## config.mk

```make
export PLATFORM = asap7
export DESIGN_NAME = axis_uart_bridge_rx
export DESIGN_NICKNAME = d
export VERILOG_FILES = /design/src/rtl/axis_uart_bridge_pkg.sv /design/src/rtl/axis_uart_bridge_rx_sync.sv /design/src/rtl/axis_uart_bridge_rx.sv
export SDC_FILE = /design/constraint.sdc
export NUM_CORES = 1
export LEC_CHECK = 0
export ABC_CLOCK_PERIOD_IN_PS = 350
export BUFFER_PORTS_ARGS = -buffer_cell BUFx2_ASAP7_75t_R
export CAP_MARGIN = 25
export CORE_ASPECT_RATIO = 0.75
export CORE_UTILIZATION = 35
export CORNER = BC
export DETAILED_ROUTE_END_ITERATION = 16
export PLACE_DENSITY = 0.53
export SYNTH_ARGS = -nofsm -noshare
export SYNTH_HDL_FRONTEND = slang
export SYNTH_HIERARCHICAL = 1
export SYNTH_MINIMUM_KEEP_SIZE = 0
export SYNTH_SLANG_ARGS = --single-unit
```

## constraint.sdc

```tcl
# times in ps, capacitances in fF
create_clock -name clk -period 350 [get_ports clk]
set_input_delay 35 -clock clk [delete_from_list [all_inputs] [get_ports clk]]
set_output_delay 35 -clock clk [all_outputs]
set_load 2 [all_outputs]
```

## src/rtl/axis_uart_bridge_pkg.sv

```systemverilog
// Shared definitions for the AXIS-UART bridge (RX and TX halves).
//   rx_fsm              : receive byte FSM states
//   calc_clock_duration : clk cycles per UART bit period
package axis_uart_bridge_pkg;

    typedef enum logic [1:0] {
        IDLE_ST,
        START_ST,
        DATA_ST,
        STOP_ST
    } rx_fsm;

    function automatic int unsigned calc_clock_duration(
        input int unsigned freq_hz,
        input int unsigned uart_speed
    );
        return freq_hz / uart_speed;
    endfunction

endpackage

```

## src/rtl/axis_uart_bridge_rx_sync.sv

```systemverilog
// uart_rx_sync: brings the asynchronous UART line into the clk domain.
//   clk, reset : clock, asynchronous active-low reset
//   rx_async   : raw serial line (idles high)
//   rx_sync    : two-stage synchronised line
//   fall_edge  : high for one cycle when rx_sync goes 1 -> 0
// All stages reset to 1 so a released reset looks like an idle line.
module uart_rx_sync (
    input  logic clk,
    input  logic reset,
    input  logic rx_async,
    output logic rx_sync,
    output logic fall_edge
);

    logic rx_meta;
    logic rx_sync_d;

    always_ff @(posedge clk or negedge reset) begin
        if (!reset) begin
            rx_meta   <= 1'b1;
            rx_sync   <= 1'b1;
            rx_sync_d <= 1'b1;
        end else begin
            rx_meta   <= rx_async;
            rx_sync   <= rx_meta;
            rx_sync_d <= rx_sync;
        end
    end

    assign fall_edge = rx_sync_d & ~rx_sync;

endmodule

```

## src/rtl/axis_uart_bridge_rx.sv

```systemverilog
// axis_uart_bridge_rx: 8N1 UART receiver packing N_BYTES bytes per AXIS word.
//   clk, reset        : clock, asynchronous active-low reset
//   UART_RX           : serial input, idles high, asynchronous to clk
//   M_AXIS_TDATA      : packed word, first received byte in [7:0]
//   M_AXIS_TVALID     : word valid (single-entry output register)
//   M_AXIS_TREADY     : consumer ready
//   FRAME_ERROR       : pulse, stop bit sampled low (partial word dropped)
//   OVERFLOW          : pulse, completed word dropped (output register busy)
//   TIMEOUT_EVENT     : pulse, partial word discarded after idle timeout
module axis_uart_bridge_rx
    import axis_uart_bridge_pkg::*;
#(
    parameter int unsigned UART_SPEED   = 115200,
    parameter int unsigned FREQ_HZ      = 100000000,
    parameter int unsigned N_BYTES      = 32,
    parameter int unsigned TIMEOUT_BITS = 0
) (
    input  logic                 clk,
    input  logic                 reset,
    input  logic                 UART_RX,
    output logic [N_BYTES*8-1:0] M_AXIS_TDATA,
    output logic                 M_AXIS_TVALID,
    input  logic                 M_AXIS_TREADY,
    output logic                 FRAME_ERROR,
    output logic                 OVERFLOW,
    output logic                 TIMEOUT_EVENT
);

    localparam int unsigned CLOCK_DURATION = calc_clock_duration(FREQ_HZ, UART_SPEED);
    localparam int unsigned HALF_DURATION  = CLOCK_DURATION / 2;
    localparam int unsigned CNT_W          = (CLOCK_DURATION > 1) ? $clog2(CLOCK_DURATION) : 1;
    localparam int unsigned BC_W           = (N_BYTES > 1) ? $clog2(N_BYTES) : 1;
    localparam int unsigned TIMEOUT_CLKS   = (TIMEOUT_BITS == 0) ? 1 : TIMEOUT_BITS * CLOCK_DURATION;
    localparam int unsigned IDLE_W         = (TIMEOUT_CLKS > 1) ? $clog2(TIMEOUT_CLKS) : 1;
    localparam int unsigned WORD_W         = N_BYTES * 8;

    logic              rx_sync;
    logic              fall_edge;

    rx_fsm             state;
    rx_fsm             state_next;
    logic [CNT_W-1:0]  clock_counter;
    logic [2:0]        data_bit_counter;
    logic [7:0]        shift_reg;
    logic [BC_W-1:0]   byte_counter;
    logic [IDLE_W-1:0] idle_counter;
    logic [WORD_W-1:0] word_buf;
    logic [WORD_W-1:0] word_next;

    logic half_hit;
    logic bit_hit;
    logic data_sample;
    logic stop_sample;
    logic byte_ok;
    logic frame_err;
    logic last_lane;
    logic word_done;
    logic load_ok;
    logic idle_count_en;
    logic timeout_hit;

    uart_rx_sync u_sync (
        .clk       (clk),
        .reset     (reset),
        .rx_async  (UART_RX),
        .rx_sync   (rx_sync),
        .fall_edge (fall_edge)
    );

    // ---------------- byte FSM ----------------
    always_ff @(posedge clk or negedge reset) begin
        if (!reset) state <= IDLE_ST;
        else        state <= state_next;
    end

    always_comb begin
        state_next  = state;
        half_hit    = (clock_counter == CNT_W'(HALF_DURATION - 1));
        bit_hit     = (clock_counter == CNT_W'(CLOCK_DURATION - 1));
        data_sample = 1'b0;
        stop_sample = 1'b0;
        unique case (state)
            IDLE_ST: begin
                if (fall_edge) state_next = START_ST;
            end
            START_ST: begin
                // Line back high at mid start bit: treat as a glitch.
                if (half_hit) state_next = rx_sync ? IDLE_ST : DATA_ST;
            end
            DATA_ST: begin
                if (bit_hit) begin
                    data_sample = 1'b1;
                    if (data_bit_counter == 3'd7) state_next = STOP_ST;
                end
            end
            STOP_ST: begin
                if (bit_hit) begin
                    stop_sample = 1'b1;
                    state_next  = IDLE_ST;
                end
            end
        endcase
    end

    assign byte_ok       = stop_sample & rx_sync;
    assign frame_err     = stop_sample & ~rx_sync;
    assign last_lane     = (byte_counter == BC_W'(N_BYTES - 1));
    assign word_done     = byte_ok & last_lane;
    assign load_ok       = word_done & (~M_AXIS_TVALID | M_AXIS_TREADY);
    assign idle_count_en = (TIMEOUT_BITS != 0) && (state == IDLE_ST) && (byte_counter != '0);
    assign timeout_hit   = idle_count_en && (idle_counter == IDLE_W'(TIMEOUT_CLKS - 1));

    // Current word with the just-received byte merged into its lane; on the
    // last lane this is the complete word handed to the output register.
    always_comb begin
        word_next = word_buf;
        for (int unsigned i = 0; i < N_BYTES; i++) begin
            if (byte_counter == BC_W'(i)) word_next[i*8 +: 8] = shift_reg;
        end
    end

    // ---------------- bit timing, shifter, packer ----------------
    always_ff @(posedge clk or negedge reset) begin
        if (!reset) begin
            clock_counter    <= '0;
            data_bit_counter <= '0;
            shift_reg        <= '0;
            byte_counter     <= '0;
            idle_counter     <= '0;
            word_buf         <= '0;
            FRAME_ERROR      <= 1'b0;
            TIMEOUT_EVENT    <= 1'b0;
        end else begin
            if (state == IDLE_ST || (state == START_ST && half_hit) || bit_hit)
                clock_counter <= '0;
            else
                clock_counter <= clock_counter + 1'b1;

            if (data_sample) begin
                shift_reg        <= {rx_sync, shift_reg[7:1]};
                data_bit_counter <= data_bit_counter + 1'b1;
            end

            if (frame_err || timeout_hit)
                byte_counter <= '0;
            else if (byte_ok)
                byte_counter <= last_lane ? '0 : byte_counter + 1'b1;

            if (byte_ok) word_buf <= word_next;

            if (idle_count_en && !timeout_hit)
                idle_counter <= idle_counter + 1'b1;
            else
                idle_counter <= '0;

            FRAME_ERROR   <= frame_err;
            TIMEOUT_EVENT <= timeout_hit;
        end
    end

    // ---------------- single-entry output register ----------------
    always_ff @(posedge clk or negedge reset) begin
        if (!reset) begin
            M_AXIS_TDATA  <= '0;
            M_AXIS_TVALID <= 1'b0;
            OVERFLOW      <= 1'b0;
        end else begin
            if (load_ok) begin
                M_AXIS_TDATA  <= word_next;
                M_AXIS_TVALID <= 1'b1;
            end else if (M_AXIS_TVALID && M_AXIS_TREADY) begin
                M_AXIS_TVALID <= 1'b0;
            end
            OVERFLOW <= word_done & ~load_ok;
        end
    end

endmodule

```

* After elaboration in Yosys (flattened, before gate mapping)
Index checks and enable logic that the tools add are counted.
** Word-level totals
- Logic and storage cells :: 125
- Flip-flop bits (word level) :: 546
** Cells by class
- Reductions and logical operators :: 9
- Bitwise operators :: 10
- Muxes and demuxes :: 48
- Equality and inequality tests :: 42
- $add $sub $neg :: 3
** Operators with widths (count)
- two-way mux 8 bit :: 32
- equality test 5 bit, second input constant :: 16
- equality test 5 x 4 -> 1 bit, second input constant :: 8
- equality test 5 x 3 -> 1 bit, second input constant :: 4
- two-way mux 5 bit :: 3
- two-way mux 2 bit :: 6
- adder 10 x 1 -> 10 bit, second input constant :: 1
- equality test 10 bit, second input constant :: 1
- equality test 10 x 9 -> 1 bit, second input constant :: 1
- equality test 5 x 2 -> 1 bit, second input constant :: 2
- two-way mux 10 bit :: 1
- != test 2 bit, second input constant :: 5
- case mux 2 bit (4 select lines) :: 1
- AND 1 bit :: 6
- adder 5 x 1 -> 5 bit, second input constant :: 1
- equality test 5 x 1 -> 1 bit, second input constant :: 1
- logical NOT 5 bit :: 1
- two-way mux 1 bit :: 5
- AND reduction 5 bit :: 1
- equality test 2 bit, second input constant :: 2
- nonzero test 2 bit :: 2
- adder 3 x 1 -> 3 bit, second input constant :: 1
- equality test 3 bit, second input constant :: 1
- inverter 1 bit :: 3
- 5 further kinds :: 7

* Longest topological paths before layout
Gate-level depths: netlist (run 1).
- Word-level depth :: 8
- Mapped depth :: 10

* Modules after synthesis
Netlist (run 1), hierarchy kept.
** By module, submodules not included
- axis_uart_bridge_rx :: cells an instance 2845, area an instance 410.500 µm², instances 1
- uart_rx_sync :: cells an instance 7, area an instance 1.458 µm², instances 1

* Worst setup path after synthesis (run 1)
No wires, ideal clock.
- Kind :: register to register
- Start :: register u_sync.rx_sync
- End :: register word_buf[55]
- Stages on the path, launching flop included :: 11
- Required time :: 335.3 ps
- Arrival time :: 248.6 ps
- Path slack :: 86.7 ps
- Period minus slack after synthesis :: 263.3 ps
- Path buffers :: 4
- Cell sequence :: DFFASRHQNx1 INVx4 BUFx3 INVx1 OR5x1 BUFx2 OR4x1 BUFx2 BUFx2 NAND2x1 OA21x2
** Between the ends
- Word-level cells in the longest chain between the ends :: 1
** RTL lines
- start, declared :: line axis_uart_bridge_rx_sync.sv:11 : output logic rx_sync,
- start signal, assigned :: line axis_uart_bridge_rx_sync.sv:25 : rx_sync <= rx_meta;
- AND 1 bit :: line axis_uart_bridge_rx.sv:105 : assign byte_ok = stop_sample & rx_sync;
- end signal, assigned :: line axis_uart_bridge_rx.sv:149 : if (byte_ok) word_buf <= word_next;
- end, declared :: line axis_uart_bridge_rx.sv:47 : logic [WORD_W-1:0] word_buf;
Every way passes these cells.
A chain may end at the register's enable or synchronous reset.

* Worst setup path after layout (run 1)
- Start :: register clock_counter[5]
- End :: register M_AXIS_TDATA[56]
** Between the ends
- Word-level cells in the longest chain between the ends :: 6
** RTL lines
- start, declared :: line axis_uart_bridge_rx.sv:42 : logic [CNT_W-1:0] clock_counter;
- start signal, assigned :: line axis_uart_bridge_rx.sv:137 : clock_counter <= clock_counter + 1'b1;
- equality test 10 bit :: line axis_uart_bridge_rx.sv:79 : bit_hit = (clock_counter == CNT_W'(CLOCK_DURATION - 1));
- two-way mux 1 bit :: line axis_uart_bridge_rx.sv:97 : if (bit_hit) begin
- two-way mux 1 bit :: line axis_uart_bridge_rx.sv:82 : unique case (state)
- AND 1 bit :: line axis_uart_bridge_rx.sv:105
- AND 1 bit :: line axis_uart_bridge_rx.sv:108 : assign word_done = byte_ok & last_lane;
- AND 1 bit :: line axis_uart_bridge_rx.sv:109 : assign load_ok = word_done & (~M_AXIS_TVALID | M_AXIS_TREADY);
- end signal, assigned :: line axis_uart_bridge_rx.sv:169 : M_AXIS_TDATA <= word_next;
- end, declared :: line axis_uart_bridge_rx.sv:21 : output logic [N_BYTES*8-1:0] M_AXIS_TDATA,
Every way passes these cells.

==> impl_metrics.csv, run 1 <==
group,metric,value,unit
clock_tree,cts_root_buf,"BUFx8",
logic_synthesis,synthArstFlopShare,100,%
logic_synthesis,synth_area,412,sq um
logic_synthesis,synthCells,2852,
setup_path,slowest_delay,56,ps
global_route,grt_pass1_vias,25800,
setup_path,arrival,411,ps
setup_path,worstRegToRegCells,6,
routing,route.m4.wl,1.09,mm
global_route,track_usage,10.4,%
logic_synthesis,synth-xor-area-share,0.195,%
routing,antenna_left,0,
pwr,seqPwrFrac,45.5,%
layout,drive_above_1_share,24.2,%
layout,fin_cells,3776,
global_route,grt_max_degree,213,
setup_path,crit_path_end,"M_AXIS_TDATA[56]$_DFFE_PN0P_",
sta,tns,0,ps
layout,diodes,0,
setup_path,setup.worst_path.start_class,"flip-flop",
setup_path,crit_start,"clock_counter[5]$_DFF_PN0_",
pwr,vdd.ir_drop.worst,4.65,mV
layout,largest_reg_flops,256,
logic_synthesis,synth_area_leaders,"DFFASRHQNx1 (50%), OA21x2 (8.0%), OR4x1 (6.2%), OAI21x1 (6.2%), BUFx2 (5.4%)",
logic_synthesis,yosysSeqAreaShare,49.5,%
routing,dr_total_vias,31100,
routing,wire_per_inst,3.15,um
setup_path,critPathMaxFanout,76,
clock_tree,cts.path.max_buffers,3,
die,start_util,35.4,%
pwr,p_sw_share,28.2,%
pwr,p_total,3.64,mW
die,core_area,0.00116,sq mm
logic_synthesis,postSynthAreaPerCell,0.144,sq um
clock_tree,htreeDepth,1,
sta,slew_headroom,29.5,%
run,drv_cap,0,
die,boundaryPins,264,
sta,fmax,2890,MHz
sta,finalSetupViolations,0,
clock_tree,cts_made_buffers,29,
pwr,leakage,280,nW
global_route,grt_pass1_wl,17.0,mm
pwr,power.density,7840,mW/mm^2
place,io_buffers,262,
logic_synthesis,yosys_warnings,33,
logic_synthesis,synth_top_area_share,49.5,%
pwr,p_int,2.61,mW
pwr,p_comb_share,5.9,%
clock_tree,clk_transition_reported_paths,15,ps
place,hpwl,7.65,mm
setup_path,cp_slowest_cell,"OR5x2",
status,status,"finished clean",
routing,dr_wl_m3,5.60,mm
clock_tree,clkSinkCount,538,
sta,fin_crit_sh,98.9,%
sta,final_max_slew_viol_count,0,
die,dieArea,0.00132,sq mm
layout,nFillCells,6009,
clock_tree,cts_tree,"built",
sta,layout_setup_ws,4.01,ps
die,fp.dieW,41.6,um
logic_synthesis,synth_flop_cell,"DFFASRHQNx1",
die,rows,109,
logic_synthesis,yosysUniqueCellTypes,28,
logic_synthesis,synthSimpleGateAreaFrac,18.8,%
routing,avgViaCountPerCell,8.23,
sta,grt_setup_unrepaired,"no",
sta,hold_viol,0,
routing,drt-initial-drc-count,770,
logic_synthesis,synthAdderAreaFrac,0,%
logic_synthesis,synth_comb_area_leader,"compound AO/OA/AOI/OAI gates",
setup_path,rrSetupSlack,4,ps
place,gp_congestion,0.568,
routing,drc,0,
setup_path,rr_endpoint,"M_AXIS_TDATA[56]$_DFFE_PN0P_",
routing,drt-m2-wl,4.90,mm
pwr,power_switching,1.03,mW
place,dp.cells,3705,
die,fp.dieH,31.7,um
setup_path,worstSetupPathType,"reg -> reg",
logic_synthesis,synth_compound_area_share,22.4,%
sta,tightest_slew,226,ps
layout,top_register,"M_AXIS_TDATA",
setup_path,worstReg2RegStart,"clock_counter[5]$_DFF_PN0_",
setup_path,end_kind,"flip-flop",
routing,wl,11.9,mm
layout,post-route-util,39.8,%
logic_synthesis,ys_ff_latch,538,
place,preCtsSetupSlack,42.8,ps
layout,final_nets,3486,
clock_tree,clock_latency,81,ps
sta,finalCriticalPeriod,346,ps
sta,skew,10.1,ps
setup_path,cp_cell_sequence,"OR2x2, OR5x2, OR4x2, BUFx6f, OR4x1, OAI21x1",
setup_path,required,415,ps
pwr,power_frac_clock,48.7,%
logic_synthesis,yosys.area.top_type,"DFFASRHQNx1",
layout,biggestRegsByFlops,"M_AXIS_TDATA x256, word_buf x248, clock_counter x10",
routing,dr.pass1.iters,4,
layout,area.growth.synth_to_final,12.6,%
global_route,grt_overflow,0,
worst_hold_path,hold_path_class,"in -> async",
-- power by group through the flow --
| stage | clock network [mW] | registers, mW | logic [mW] |
|---|---|---|---|
| finish | 1.77 | 1.66 | 0.213 |
| floorplan | 0 | 1.70 | 0.121 |
| global placement | 0 | 1.70 | 0.195 |
| CTS | 1.79 | 1.66 | 0.198 |
| detailed placement | 0 | 1.70 | 0.196 |
| global route | 1.86 | 1.65 | 0.228 |
-- layer usage --
metal  track usage, %  part of all wire, %  vias to the layer above
M7                  0                    0                        -
M6                  0               0.0084                        0
M5               1.49                  2.6                        2
M4               2.31                  9.2                      278
M3               20.0                   47                     1981
M2               27.1                   41                    18200
M1                  -                    -                    10600
-- how the worst min path moves through the flow --
stage                                      end  cells after the start    start  slack [ps]
finish              u_sync/rx_sync_d$_DFF_PN1_                      4    reset          10
global route          u_sync/rx_meta$_DFF_PN1_                      6  UART_RX           5
CTS                 u_sync/rx_sync_d$_DFF_PN1_                      4    reset           2
detailed placement    u_sync/rx_meta$_DFF_PN1_                      1  UART_RX          37
global placement      u_sync/rx_meta$_DFF_PN1_                      1  UART_RX          37
floorplan             u_sync/rx_meta$_DFF_PN1_                      0    reset           9
-- cells by family (layout without fill, tap and decap cells) --
kind of cell / count (synthesis) / in the layout
flops: 538 / 538
buf+inv: 623 / 738
xor+xnor: 5 / 5
compound gates: 893 / 893
simple gates: 790 / 790
other cells: 3 / 539
-- per-stage QoR --
step	hold slack (ps)	area (sq um)
floorplan	9.21	435
global placement	36.7	450
detailed placement	36.5	450
CTS	2.04	463
global route	5.04	464
finish	9.84	464
-- worst max-delay path: cells and delay by family, from the launching register on --
family          cells  cell delay [ps]
buf+inv             1               24
flops               1               52
compound gates      1                7
simple gates        4              178
-- area by class of cell --
class / instances / area [sq um] / area share (%)
tie: 539 / 23.6 / 5.08
clock inverter: 9 / 1.06 / 0.229
inverter: 288 / 12.7 / 2.73
sequential: 538 / 204 / 44.0
timing repair buffer: 398 / 33.1 / 7.14
multi-input combinational: 1688 / 170 / 36.7
tap: 273 / 7.96 / 1.72
clock buffer: 43 / 11.1 / 2.40
-- cell usage after synthesis (8+ instances only) --
master       instances
DFFASRHQNx1        538
OA21x2             322
BUFx2              305
INVx1              287
AO21x1             252
OR4x1              250
OAI21x1            218
NAND2x1            212
AOI21x1             97
AND4x1              90
AND5x1              72
AND3x1              51
AND2x2              44
BUFx3               29
OR3x1               21
OR5x1               16
NOR2x1              12
OR2x2               10
NOR2x2               8
-- timing repair --
action,in CTS,in global routing
resized for setup,0,1
hold buffers,12,0
setup buffers,0,5
endpoints found under the setup margin,0,142
endpoints found under the hold margin,71,0
-- cell usage in the layout (no fill, tap or decap), types with 11 or more instances in the layout --
master,n
AND2x2,44
AND3x1,51
AND4x1,90
AND5x1,72
AO21x1,252
AOI21x1,97
BUFx16f,27
BUFx2,277
BUFx3,99
BUFx6f,22
DFFASRHQNx1,538
INVx1,285
NAND2x1,211
NOR2x1,11
OA21x2,322
OAI21x1,218
OR3x1,21
OR4x1,249
OR5x1,15
TIEHIx1,538
(Power assumes the default switching activity.)
==> inputs of run 2 (changes only) <==
--- a/config.mk
+++ b/config.mk
@@ -9,6 +9,7 @@
 export BUFFER_PORTS_ARGS = -buffer_cell BUFx2_ASAP7_75t_R
 export CAP_MARGIN = 25
 export CORE_ASPECT_RATIO = 0.75
+export CORE_MARGIN = 3
 export CORE_UTILIZATION = 35
 export CORNER = BC
 export DETAILED_ROUTE_END_ITERATION = 16
==> run 2 against run 1 <==
Clock skew fell by 0.97 ps. Critical path depth rose by 3. Maximum frequency rose by 2.6%. Highest routed layer is now M5.
==> impl_metrics.csv, run 2 (synthesis results as in run 1) <==
group,metric,value,unit
routing,avgViaCountPerCell,8.19,
layout,biggestRegsByFlops,"M_AXIS_TDATA x256, word_buf x248, clock_counter x10",
pwr,leakage,278,nW
global_route,grtUsagem4,2.35,%
run,drv_cap,0,
setup_path,setup.worst_path.start_class,"flip-flop",
setup_path,cp_slowest_cell,"DFFASRHQNx1",
place,dp.cells,3706,
place,preCtsSetupSlack,39.8,ps
die,dieArea,0.00163,sq mm
status,status,"finished clean",
clock_tree,clk_transition_reported_paths,15,ps
pwr,p_total,3.64,mW
place,io_buffers,262,
routing,antenna_left,0,
global_route,grt_pass1_wl,17.7,mm
sta,layout_setup_ws,12.9,ps
clock_tree,clock_latency,81,ps
global_route,grt_overflow,0,
clock_tree,postCtsResizedCells,0,
layout,diodes,0,
global_route,track_usage,8.74,%
sta,skew,9.17,ps
setup_path,worstReg2RegStart,"clock_counter[1]$_DFF_PN0_",
global_route,grt_pass1_vias,26000,
place,gp_congestion,0.575,
layout,multiInputGateArea,170,sq um
setup_path,rrSetupSlack,13,ps
global_route,top_usage_layer,"M2",
clock_tree,clkSinkCount,538,
die,boundaryPins,264,
layout,post-route-util,39.8,%
global_route,grtUsagem2,21.5,%
die,rows,109,
sta,slew_headroom,35.1,%
sta,finalCriticalPeriod,337,ps
pwr,vdd.ir_drop.worst,4.01,mV
setup_path,worstSetupPathType,"reg -> reg",
sta,fmax,2970,MHz
layout,final-seq-area,204,sq um
global_route,grtUsagem3,17.2,%
clock_tree,cts_hold_buf,15,
die,start_util,35.4,%
clock_tree,cts_tree,"built",
place,place_area,450,sq um
worst_hold_path,min_from,"UART_RX",
die,core_area,0.00116,sq mm
sta,fin_crit_sh,96.3,%
sta,hold_ws,10.9,ps
setup_path,worstRegToRegCells,9,
routing,dr_total_vias,30900,
layout,largest_reg_flops,256,
setup_path,required,415,ps
layout,nFillCells,6009,
routing,wl,12.5,mm
worst_hold_path,hold_path_class,"in -> reg",
setup_path,crit_family,"simple AND/OR/NAND/NOR gates",
clock_tree,htreeDepth,1,
routing,dr.pass1.iters,4,
clock_tree,cts_root_buf,"BUFx8",
die,fp.dieH,35.7,um
setup_path,rr_endpoint,"OVERFLOW$_DFF_PN0_",
layout,drive_above_1_share,24.2,%
place,hpwl,8.30,mm
setup_path,slowest_delay,58,ps
clock_tree,cts_made_buffers,29,
setup_path,end_kind,"flip-flop",
layout,top_register,"M_AXIS_TDATA",
layout,final_cell_mix,"DFFASRHQNx1 (538), TIEHIx1 (538), OA21x2 (322)",
sta,tns,0,ps
sta,hold_viol,0,
sta,final_max_slew_viol_count,0,
worst_hold_path,whs_endpoint,"u_sync/rx_meta$_DFF_PN1_",
clock_tree,cts.path.max_buffers,3,
global_route,grt_max_degree,66,
layout,area.growth.synth_to_final,12.5,%
clock_tree,cts_setup_buffers,0,
setup_path,critPathMaxFanout,47,
setup_path,cp_num_buf_inv,5,
routing,drt-initial-drc-count,715,
setup_path,arrival,402,ps
layout,final_nets,3483,
worst_hold_path,whs_path_depth,6,
sta,grt_setup_unrepaired,"no",
sta,tightest_slew,208,ps
layout,design_area,464,sq um
pwr,power.density,7840,mW/mm^2
setup_path,cp.depth,9,
routing,drc,0,
routing,wire_per_inst,3.30,um
setup_path,cp_cell_sequence,"OR2x2, OR5x1, BUFx3, OR3x1, BUFx3, OR4x1, BUFx2, INVx1, BUFx2",
die,fp.dieW,45.6,um
layout,fin_cells,3775,
sta,finalSetupViolations,0,
-- run 2: layer usage --
metal	part of all wire, %	vias up	wire length, um
M3	47	2043	5850
M5	3.3	0	405
M2	40	18000	4990
M4	9.8	273	1220
M1	-	10600	-
M7	0	-	0
M6	0	0	0
-- run 2: final cells by class --
cell class | instances | share of cell area [%]
clock inverters | 15 | 0.459
multi-input cells | 1688 | 36.8
repair buffers | 395 | 6.96
well taps | 273 | 1.72
tie cells | 539 | 5.09
inverters | 288 | 2.74
flip-flops and latches | 538 | 44.0
clock buffers | 39 | 2.27
-- run 2: worst reg2reg max path, stage by stage (launching register included) --
cell and delay (ps):
DFFASRHQNx1 58, OR2x2 27, OR5x1 35, BUFx3 37
OR3x1 39, BUFx3 39, OR4x1 55, BUFx2 14
INVx1 5, BUFx2 12
-- run 2: power by group --
| group | internal, mW | switching, mW | total [mW] |
|---|---|---|---|
| Combinational | 0.0541 | 0.137 | 0.192 |
| Sequential | 1.63 | 0.0303 | 1.66 |
| Clock | 0.889 | 0.894 | 1.78 |
-- run 2: worst max-delay path by stage --
| stage | to | slack [ps] | from |
|---|---|---|---|
| after floorplan | word_buf[55]$_DFFE_PN0P_ | 87 | u_sync/rx_sync$_DFF_PN1_ |
| after global placement | word_buf[229]$_DFFE_PN0P_ | 42 | byte_counter[0]$_DFFE_PN0P_ |
| after detailed placement | word_buf[226]$_DFFE_PN0P_ | 40 | byte_counter[0]$_DFFE_PN0P_ |
| after CTS | OVERFLOW$_DFF_PN0_ | 28 | clock_counter[1]$_DFF_PN0_ |
| after global routing | OVERFLOW$_DFF_PN0_ | 7 | clock_counter[1]$_DFF_PN0_ |
| final | OVERFLOW$_DFF_PN0_ | 13 | clock_counter[1]$_DFF_PN0_ |
==> inputs of run 3 (changes only) <==
--- a/config.mk
+++ b/config.mk
@@ -9,11 +9,12 @@
 export BUFFER_PORTS_ARGS = -buffer_cell BUFx2_ASAP7_75t_R
 export CAP_MARGIN = 25
 export CORE_ASPECT_RATIO = 0.75
-export CORE_MARGIN = 3
+export CORE_MARGIN = 1.5
 export CORE_UTILIZATION = 35
 export CORNER = BC
+export CTS_CLUSTER_DIAMETER = 40
 export DETAILED_ROUTE_END_ITERATION = 16
-export PLACE_DENSITY = 0.53
+export PLACE_DENSITY = 0.61
 export SYNTH_ARGS = -nofsm -noshare
 export SYNTH_HDL_FRONTEND = slang
 export SYNTH_HIERARCHICAL = 1
==> run 3 against run 2 <==
Worst hold slack got worse by 7.6 ps. Die area decreased by 14%. Highest routed layer is now M6. Critical path depth decreased by 1. Worst setup slack improved by 13 ps. Clock-buffer cell count increased by 7. Sequential power about the same. Clock skew increased by 1.2 ps. Routed wire length decreased by 7.3%. Clock power increased by 2%. Sequential share of layout area increased by 0.14 points. Critical endpoint unchanged.
==> impl_metrics.csv, run 3 (synthesis results as in run 1) <==
group,metric,value,unit
status,status,"finished clean",
die,boundaryPins,264,
setup_path,end_kind,"flip-flop",
routing,wire_per_inst,3.08,um
global_route,track_usage,9.56,%
setup_path,cpMostUsedCell,"BUFx3",
die,start_util,35.4,%
die,dieArea,0.00139,sq mm
routing,avgViaCountPerCell,8.32,
die,fp.dieW,42.6,um
sta,skew,10.4,ps
layout,final_nets,3465,
place,hpwl,7.56,mm
die,core_area,0.00116,sq mm
clock_tree,cts.path.max_buffers,3,
worst_hold_path,hold_path_class,"in -> async",
die,fp.dieH,32.7,um
clock_tree,clkSinkCount,538,
routing,dr.pass1.iters,4,
sta,fin_crit_sh,92.7,%
sta,tightest_slew,230,ps
routing,drt-initial-drc-count,779,
layout,final_cell_mix,"DFFASRHQNx1 (538), TIEHIx1 (538), OA21x2 (322)",
routing,wl,11.5,mm
setup_path,cp_cell_sequence,"OR2x2, OR5x1, BUFx3, OR3x1, BUFx3, OR4x1, BUFx2, INVx1",
sta,finalSetupViolations,0,
setup_path,setup.worst_path.start_class,"flip-flop",
die,rows,109,
clock_tree,clk_transition_reported_paths,17,ps
sta,grt_setup_unrepaired,"no",
clock_tree,htreeDepth,1,
global_route,grt_pass1_vias,25900,
place,gp_congestion,0.571,
layout,area.growth.synth_to_final,12.2,%
setup_path,critPathMaxFanout,47,
setup_path,cp_slowest_cell,"DFFASRHQNx1",
setup_path,arrival,389,ps
sta,slew_headroom,28.2,%
routing,antenna_left,0,
pwr,vdd.ir_drop.worst,4.45,mV
layout,post-route-util,39.7,%
sta,hold_viol,0,
global_route,grt_overflow,0,
routing,drc,0,
run,drv_cap,0,
pwr,power.density,7940,mW/mm^2
place,io_buffers,262,
clock_tree,cts_tree,"built",
layout,biggestRegsByFlops,"M_AXIS_TDATA x256, word_buf x248, clock_counter x10",
layout,diodes,0,
clock_tree,clock_latency,81,ps
clock_tree,cts_root_buf,"BUFx8",
sta,fmax,3080,MHz
routing,dr_total_vias,31200,
layout,top_register,"M_AXIS_TDATA",
setup_path,worstSetupPathType,"reg -> reg",
setup_path,rrSetupSlack,26,ps
layout,drive_above_1_share,23.8,%
setup_path,required,415,ps
sta,final_max_slew_viol_count,0,
sta,tns,0,ps
pwr,leakage,277,nW
global_route,grt_pass1_wl,16.8,mm
clock_tree,cts_made_buffers,29,
layout,largest_reg_flops,256,
sta,finalCriticalPeriod,324,ps
global_route,grt_max_degree,132,
setup_path,slowest_delay,59,ps
[run 3: per-layer routing]
metal  track usage [%]  wire length [um]
M2                24.3              4420
M3                18.8              5560
M4                2.35              1280
M5                1.28               280
M6                   0                 9
M7                   0                 0
[run 3: worst max-delay path: cells and delay by family, from the launching register on]
kind	cells	cell delay [ps]
buffers and inverters	4	94
DFF	1	59
and+or+nand+nor	4	132
[run 3: timing repair]
item                       CTS  global route
setup endpoints to repair    0             0
hold endpoints to repair   103             0
resized for setup            0             0
setup buffers                0             0
hold buffers                11             0
[run 3: through the flow]
step / setup slack, ps / instances / hold WS, ps / power (mW) / instance area [sq um]
final: 25.7 / 3755 / 3.24 / 3.67 / 462
after global routing: 20.0 / 3755 / 2.65 / 3.76 / 462
after CTS: 37.4 / 3753 / 0.981 / 3.69 / 461
after detailed placement: 41.7 / 3690 / 31.7 / 1.89 / 448
after global placement: 44.7 / 3690 / 32.6 / 1.89 / 448
after floorplan: 86.7 / 3388 / 9.21 / 1.82 / 435
[run 3: report_power, final]
group	switching (mW)	total [mW]	internal, mW
Clock	0.844	1.82	0.973
Combinational	0.135	0.187	0.0517
Sequential	0.0312	1.67	1.63
[run 3: cell type report]
class	instances	area (sq um)
timing repair buffer	377	30.7
sequential	538	204
multi-input combinational	1688	170
clock buffer	46	12.0
fill	5860	703
tie	539	23.6
tap	273	7.96
inverter	288	12.7
clock inverter	6	0.758
[run 3: path summary, 6_finish.rpt]
| kind | startpoint | to | cells after the start |
|---|---|---|---|
| worst max-delay path | clock_counter[1]$_DFF_PN0_ | OVERFLOW$_DFF_PN0_ | 8 |
| worst min-delay path | reset | word_buf[223]$_DFFE_PN0P_ | 4 |
| worst max register to register | clock_counter[1]$_DFF_PN0_ | OVERFLOW$_DFF_PN0_ | 8 |
| worst min register to register | u_sync/rx_meta$_DFF_PN1_ | u_sync/rx_sync$_DFF_PN1_ | 1 |
| max in group asynchronous | reset | M_AXIS_TDATA[188]$_DFFE_PN0P_ | 5 |
| min in group clk | M_AXIS_TREADY | OVERFLOW$_DFF_PN0_ | 6 |
